## src/rtl/error_report_source_pkg.sv

```systemverilog
// Shared definitions for the error-report stream: record type codes, field
// widths/positions and the packed 64-bit record layout.
package error_report_source_pkg;

   typedef enum logic [3:0] {
      TYPE_NONE = 4'd0,
      TYPE_ECC  = 4'd1,
      TYPE_CRAM = 4'd2,
      TYPE_SYS  = 4'd3
   } rec_type_e;

   localparam int TYPE_W   = 4;
   localparam int SEQ_W    = 12;
   localparam int TS_W     = 16;
   localparam int INFO_W   = 32;
   localparam int REC_W    = TYPE_W + SEQ_W + TS_W + INFO_W;

   localparam int TYPE_LSB = 60;
   localparam int SEQ_LSB  = 48;
   localparam int TS_LSB   = 32;
   localparam int INFO_LSB = 0;

   typedef struct packed {
      rec_type_e          typ;
      logic [SEQ_W-1:0]   seq;
      logic [TS_W-1:0]    ts;
      logic [INFO_W-1:0]  info;
   } record_t;

endpackage

```

## src/rtl/error_report_source_fifo.sv

```systemverilog
// report_fifo: synchronous show-ahead FIFO with registered full/empty flags.
// Reads and writes arriving while empty/full are ignored.
module report_fifo #(
   parameter int DEPTH  = 8,
   parameter int DATA_W = 64
) (
   input  logic              clk,
   input  logic              rst,
   input  logic              wr_en_i,
   input  logic [DATA_W-1:0] wr_data_i,
   input  logic              rd_en_i,
   output logic [DATA_W-1:0] rd_data_o,
   output logic              full_o,
   output logic              empty_o
);

   localparam int AW = $clog2(DEPTH);

   logic [DATA_W-1:0] mem_q [DEPTH];
   logic [AW:0]       wptr_q, wptr_d;
   logic [AW:0]       rptr_q, rptr_d;
   logic              full_q, full_d;
   logic              empty_q, empty_d;
   logic              wr_ok, rd_ok;

   always_comb begin
      wr_ok   = wr_en_i && !full_q;
      rd_ok   = rd_en_i && !empty_q;
      wptr_d  = wptr_q + {{AW{1'b0}}, wr_ok};
      rptr_d  = rptr_q + {{AW{1'b0}}, rd_ok};
      empty_d = (wptr_d == rptr_d);
      // Same slot index with the wrap bits differing means the writer lapped the reader.
      full_d  = (wptr_d[AW] != rptr_d[AW]) && (wptr_d[AW-1:0] == rptr_d[AW-1:0]);
   end

   always_ff @(posedge clk) begin
      if (rst) begin
         wptr_q  <= '0;
         rptr_q  <= '0;
         full_q  <= 1'b0;
         empty_q <= 1'b1;
      end else begin
         wptr_q  <= wptr_d;
         rptr_q  <= rptr_d;
         full_q  <= full_d;
         empty_q <= empty_d;
      end
   end

   always_ff @(posedge clk) begin
      if (wr_ok) mem_q[wptr_q[AW-1:0]] <= wr_data_i;
   end

   // Stale storage is masked so the output reads 0 whenever nothing is queued.
   assign rd_data_o = empty_q ? '0 : mem_q[rptr_q[AW-1:0]];
   assign full_o    = full_q;
   assign empty_o   = empty_q;

endmodule

```

## src/rtl/error_report_source.sv

```systemverilog
// Error-report producer: per-source pending capture, fixed-priority arbiter,
// sequenced records into a FIFO. Optional timestamp: ERROR_REPORT_TIMESTAMP_EN.
module error_report_source
   import error_report_source_pkg::*;
#(
   parameter int DEPTH = 8
) (
   input  logic        clk,
   input  logic        rst,
   input  logic        eccStatus,
   input  logic        cramErr,
   input  logic        sysErr,
   input  logic [31:0] errInfo,
   output logic [63:0] srcData,
   output logic        srcValid,
   input  logic        srcReady,
   output logic [15:0] dropCount
);

   localparam int DROP_W = 16;

   function automatic logic [DROP_W-1:0] drop_sat_add(input logic [DROP_W-1:0] a,
                                                      input logic [1:0]        b);
      logic [DROP_W:0] s;
      s = {1'b0, a} + {{(DROP_W-1){1'b0}}, b};
      return s[DROP_W] ? {DROP_W{1'b1}} : s[DROP_W-1:0];
   endfunction

   logic              ecc_pend_q, ecc_pend_d;
   logic              cram_pend_q, cram_pend_d;
   logic              sys_pend_q, sys_pend_d;
   logic [INFO_W-1:0] cram_info_q, cram_info_d;
   logic [INFO_W-1:0] sys_info_q, sys_info_d;
   logic [SEQ_W-1:0]  seq_q, seq_d;
   logic [DROP_W-1:0] drop_q, drop_d;
   logic [TS_W-1:0]   ts;
   logic [1:0]        drop_n;
   logic              wr_sys, wr_cram, wr_ecc, wr_en;
   record_t           wr_rec;
   logic              fifo_full, fifo_empty;
   logic [REC_W-1:0]  rd_data;

`ifdef ERROR_REPORT_TIMESTAMP_EN
   logic [TS_W-1:0] ts_q;
   always_ff @(posedge clk) begin
      if (rst) ts_q <= '0;
      else     ts_q <= ts_q + TS_W'(1);
   end
   assign ts = ts_q;
`else
   assign ts = '0;
`endif

   always_comb begin
      wr_sys  = !fifo_full && sys_pend_q;
      wr_cram = !fifo_full && cram_pend_q && !sys_pend_q;
      wr_ecc  = !fifo_full && ecc_pend_q && !cram_pend_q && !sys_pend_q;
      wr_en   = wr_sys || wr_cram || wr_ecc;

      wr_rec      = '0;
      wr_rec.seq  = seq_q;
      wr_rec.ts   = ts;
      if (wr_sys) begin
         wr_rec.typ  = TYPE_SYS;
         wr_rec.info = sys_info_q;
      end else if (wr_cram) begin
         wr_rec.typ  = TYPE_CRAM;
         wr_rec.info = cram_info_q;
      end else if (wr_ecc) begin
         wr_rec.typ  = TYPE_ECC;
      end

      // A write clears pending; a new event can only set it when it was clear.
      ecc_pend_d  = (ecc_pend_q && !wr_ecc) || (eccStatus && !ecc_pend_q);
      cram_pend_d = (cram_pend_q && !wr_cram) || (cramErr && !cram_pend_q);
      sys_pend_d  = (sys_pend_q && !wr_sys) || (sysErr && !sys_pend_q);
      cram_info_d = (cramErr && !cram_pend_q) ? errInfo : cram_info_q;
      sys_info_d  = (sysErr && !sys_pend_q) ? errInfo : sys_info_q;

      seq_d  = wr_en ? seq_q + SEQ_W'(1) : seq_q;
      drop_n = {1'b0, eccStatus & ecc_pend_q} + {1'b0, cramErr & cram_pend_q}
             + {1'b0, sysErr & sys_pend_q};
      drop_d = drop_sat_add(drop_q, drop_n);
   end

   always_ff @(posedge clk) begin
      if (rst) begin
         ecc_pend_q  <= 1'b0;
         cram_pend_q <= 1'b0;
         sys_pend_q  <= 1'b0;
         cram_info_q <= '0;
         sys_info_q  <= '0;
         seq_q       <= '0;
         drop_q      <= '0;
      end else begin
         ecc_pend_q  <= ecc_pend_d;
         cram_pend_q <= cram_pend_d;
         sys_pend_q  <= sys_pend_d;
         cram_info_q <= cram_info_d;
         sys_info_q  <= sys_info_d;
         seq_q       <= seq_d;
         drop_q      <= drop_d;
      end
   end

   report_fifo #(
      .DEPTH  (DEPTH),
      .DATA_W (REC_W)
   ) u_fifo (
      .clk       (clk),
      .rst       (rst),
      .wr_en_i   (wr_en),
      .wr_data_i (wr_rec),
      .rd_en_i   (srcReady),
      .rd_data_o (rd_data),
      .full_o    (fifo_full),
      .empty_o   (fifo_empty)
   );

   assign srcData   = rd_data;
   assign srcValid  = !fifo_empty;
   assign dropCount = drop_q;

endmodule
```

## config.mk

```make
export PLATFORM = ihp-sg13g2
export DESIGN_NAME = error_report_source
export DESIGN_NICKNAME = d
export VERILOG_FILES = /design/src/rtl/error_report_source_pkg.sv /design/src/rtl/error_report_source_fifo.sv /design/src/rtl/error_report_source.sv
export SDC_FILE = /design/constraint.sdc
export NUM_CORES = 1
export LEC_CHECK = 0
export BUFFER_PORTS_ARGS = -buffer_cell sg13g2_buf_2
export CAP_MARGIN = 25
export CORE_MARGIN = 17
export CORE_UTILIZATION = 40
export CTS_CLUSTER_DIAMETER = 100
export DETAILED_ROUTE_END_ITERATION = 10
export PLACE_DENSITY = 0.54
export SYNTH_ARGS = -nofsm -noshare
export SYNTH_HDL_FRONTEND = slang
export SYNTH_SLANG_ARGS = --single-unit
```

## constraint.sdc

```tcl
create_clock -name clk -period 1.6 [get_ports clk]
set_clock_uncertainty 0.05 [all_clocks]
set_input_delay 0.32 -clock clk [delete_from_list [all_inputs] [get_ports clk]]
set_output_delay 0.32 -clock clk [all_outputs]
set_load 0.01 [all_outputs]
```

==> summary.txt <==
Status
  – Outcome: complete, but fails checks
  – Failing checks: max-fanout violations, negative setup slack

Synth
  – Post-Syn Area per Cell: 20.0 um2
  – Multiplexer share of the synthesized area: 0.128
  – Ys Warns: 1
  – Sequential fraction of the synthesis area: 0.578
  – #FFs+latches synth: 473
  – Yosys cell types: 39
  – Simple-gate share of the synthesized area: 0.121
  – Compound-Gate Fraction of Synth Area: 0.105
  – Post-Syn Area: 40100 um2
  – Syn Inst Count: 2010
  – Xor/xnor share of the synthesized area: 0.0109
  – Main combinational cell family by area after synthesis: multiplexers

Power
  – Internal: 27.1 mW
  – Lkg Pwr: ~3400 nW
  – Peak supply drop: 12400 uV
  – Power per Cell Area: 651 nW/um2
  – Switch share: 0.176
  – Power share of the clock group: 0.338
  – Sw Pwr: 5.78 mW
  – Sequential power share: 0.569
  – Combinational power share: 0.093

Detailed routing
  – DRT Wirelength: 73500 um
  – Final ANT Viol Nets: 0
  – Vias: 15500
  – Metal4 WL: 304 um
  – First-pass DRT Iterations: 4
  – WL per Instance: approximately 27 um
  – First-iteration detailed-routing DRC count: 556
  – Metal2 WL: 39200 um
  – DRC viols: 0
  – Via/cell ratio: 5.62
  – Metal3 wire length: 34000 um

Clock tree
  – H-Tree Depth: 4
  – Clock Path Buffers: 3
  – CTS clk-pin slew, worst paths: approximately 30 ps
  – CTS Root Cell: buf_16
  – Inserted Clock Buffers: 77
  – Worst skew pair latency: 330 ps
  – Clock Sink Count: about 470
  – CTS tree: built

Placed design
  – GP Congestion: roughly 0.5
  – Placed cells: 2650
  – DP HPWL: ~55000 um
  – IO buf count: 100

Finish
  – Layout Nets: 2788
  – Commonest non-fill, non-tap cells in the layout: 473 x tiehi, 468 x dfrbpq_1, 380 x nand2_1
  – Most common cell after layout, fill and taps aside: tiehi
  – Area growth, synth to finish: 25.7%
  – Diodes inserted: 0
  – Share of layout cells above drive strength 1: 0.167
  – Non-Filler Instances: 2755

Worst hold path
  – Hold Path Class: in -> reg
  – Worst Hold Path Cells: 3

Setup path
  – R2r worst-path depth: 8
  – Worst Path Required: 1230 ps
  – CP Launch Type: flip-flop
  – Critical path class: reg -> out
  – Slowest Stage Delay on Critical Path: 200 ps
  – Worst path cell trace: buf_8, buf_16, buf_16, mux4_1, nand2b_1, a21oi_2, buf_2
  – Crit Path Max Fanout: 7
  – Critical path depth: 7
  – Slowest CP cell: dfrbpq_2
  – Worst path most repeated cell: buf_16
  – Worst path bufs/invs: 4
  – Family with the most delay on the worst path: buffers and inverters
  – Crit end category: output port
  – Arrival @ worst endpoint: 1310 ps

Floorplanning
  – Starting Density: 0.404
  – Die Width: about 350 um
  – Tap Count: 0
  – Die ar.: around 120000 um2
  – Core region area: 99200 um2
  – Top Ports: between 100 and 150
  – Die Ht: between 300 and 400 um
  – Rows: 83

STA
  – Fmax: 596 MHz
  – Slew Viols, Final: 0
  – Hold_ws: 113 ps
  – Setup violators final: 35
  – Worst slew pin tran: ~430 ps
  – Max-fanout violation count: 1
  – Setup ws final: -78.0 ps
  – Min Tclk post-route: 1680 ps
  – Fin. Hold Viols: 0
  – RSZ-0062 raised after global routing: yes
  – Final period utilization: 1.05
  – Slew HR: 0.829

Global routing
  – Global-route wire length before repair: 114000 um
  – Largest net degree at the start of global routing: 17
  – Initial antenna violation count: 0
  – Total track usage: 0.0783
  – Total grt overflow: 0
  – Vias in the first global route: 16600

Job
  – Max_cap viols: 0
==> cell type report <==
cell class / instances / area [um2]
clock inverters: 2 / 10.9
fillers: 5517 / 48800
flip-flops and latches: 473 / 23200
multi-input cells: 1285 / 15000
clock buffers: 82 / 3720
inverters: 13 / 76.2
repair buffers: 409 / 4930
tie cells: 491 / 3560
==> flip-flops by register name (all words and copies together) (netlist names) <==
register        count
u_fifo.mem_q      368
cram_info_q        32
sys_info_q         32
dropCount          16
seq_q              12
u_fifo.rptr_q       4
u_fifo.wptr_q       4
cram_pend_q         1
ecc_pend_q          1
sys_pend_q          1
u_fifo.empty_o      1
u_fifo.full_o       1
==> per-layer routing <==
layer	vias to the layer above	GRT usage	share of wire
Metal1	8341	-	-
Metal2	7048	0.182	0.53
Metal3	95	0.135	0.46
Metal4	4	0.0000344	0.0041
Metal5	-	0	0.00050
==> tightest hold or removal path, delay by kind of cell <==
family,cells,cell delay [ps]
AO/OA/AOI/OAI,1,50
buffers and inverters,1,60
AND/OR/NAND/NOR,1,30
==> cells by family after synthesis <==
| group | Yosys count |
|---|---|
| buffers and inverters | 250 |
| AO/OA/AOI/OAI | 454 |
| AND/OR/NAND/NOR | 619 |
| multiplexers | 182 |
| other | 2 |
| flip-flops | 473 |
| XOR/XNOR | 30 |
==> cell usage after synthesis <==
| library cell | number | area, um2 |
|---|---|---|
| dfrbpq_1 | 473 | 23200 |
| nand2_1 | 406 | 2950 |
| o21ai_1 | 219 | 1990 |
| a21oi_1 | 191 | 1730 |
| buf_2 | 116 | 1050 |
| buf_1 | 100 | 726 |
| nor2_1 | 97 | 704 |
| mux4_1 | 92 | 3510 |
| mux2_1 | 90 | 1630 |
| nand2b_1 | 49 | 445 |
| a22oi_1 | 35 | 380 |
| xor2_1 | 16 | 232 |
| xnor2_1 | 14 | 203 |
| inv_1 | 12 | 65.3 |
| buf_4 | 10 | 145 |
| buf_8 | 10 | 236 |
| nor3_1 | 9 | 81.6 |
| nand3_1 | 8 | 72.6 |
| and2_1 | 7 | 63.5 |
| nor2b_1 | 7 | 63.5 |
| nor3_2 | 7 | 114 |
| a21oi_2 | 5 | 72.6 |
| nand4_1 | 5 | 54.4 |
| and3_1 | 4 | 50.8 |
| nor2_2 | 4 | 43.5 |
| a221oi_1 | 3 | 43.5 |
| and3_2 | 3 | 38.1 |
| nor4_1 | 3 | 32.7 |
| and4_1 | 2 | 29.0 |
| nand2_2 | 2 | 21.8 |
| nand3b_1 | 2 | 25.4 |
| nor4_2 | 2 | 43.5 |
| a21o_1 | 1 | 12.7 |
| buf_16 | 1 | 45.4 |
| inv_4 | 1 | 10.9 |
| nor2b_2 | 1 | 12.7 |
| or3_1 | 1 | 12.7 |
| tiehi | 1 | 7.26 |
| tielo | 1 | 7.26 |
==> power groups by stage <==
stage                     clock [mW]  sequential (mW)  combinational (mW)
after detailed placement           0             18.8                2.94
final                           11.1             18.7                3.07
after global routing            11.7             18.8                3.43
after CTS                       11.3             18.7                3.04
after global placement             0             18.8                2.88
after floorplan                    0             18.6                2.09
==> timing repair <==
item,CTS,global route
endpoints found under the setup margin,47,92
resized for setup,93,31
setup buffers,8,15
hold buffers,0,0
endpoints found under the hold margin,0,0
pin swaps,29,19
==> per-stage QoR <==
stage / TNS (ps) / worst slack (ps) / instance area, um2 / power [mW] / utilization
6_report: -1090 / -78.0 / 50500 / 32.8 / 0.508
5_1_grt: -6410 / -189 / 50500 / 33.9 / 0.508
4_1_cts: -4670 / -147 / 50100 / 33.0 / 0.505
3_5_place_dp: 0 / 19.7 / 45500 / 21.8 / 0.459
3_3_place_gp: 0 / 68.8 / 45500 / 21.7 / 0.459
2_1_floorplan: 0 / 223 / 43700 / 20.7 / -
==> final timing paths <==
kind / startpoint / to / slack, ps
worst max register to register: ecc_pend_q / seq_q[11] / 110
worst min register to register: u_fifo.mem_q[1][13] / u_fifo.mem_q[1][13] / 230
worst max-delay path: u_fifo.rptr_q[2] / srcData[15] / -80
worst min-delay path: errInfo[23] / sys_info_q[23] / 110
Note: power is estimated with default switching activity, not from simulation.
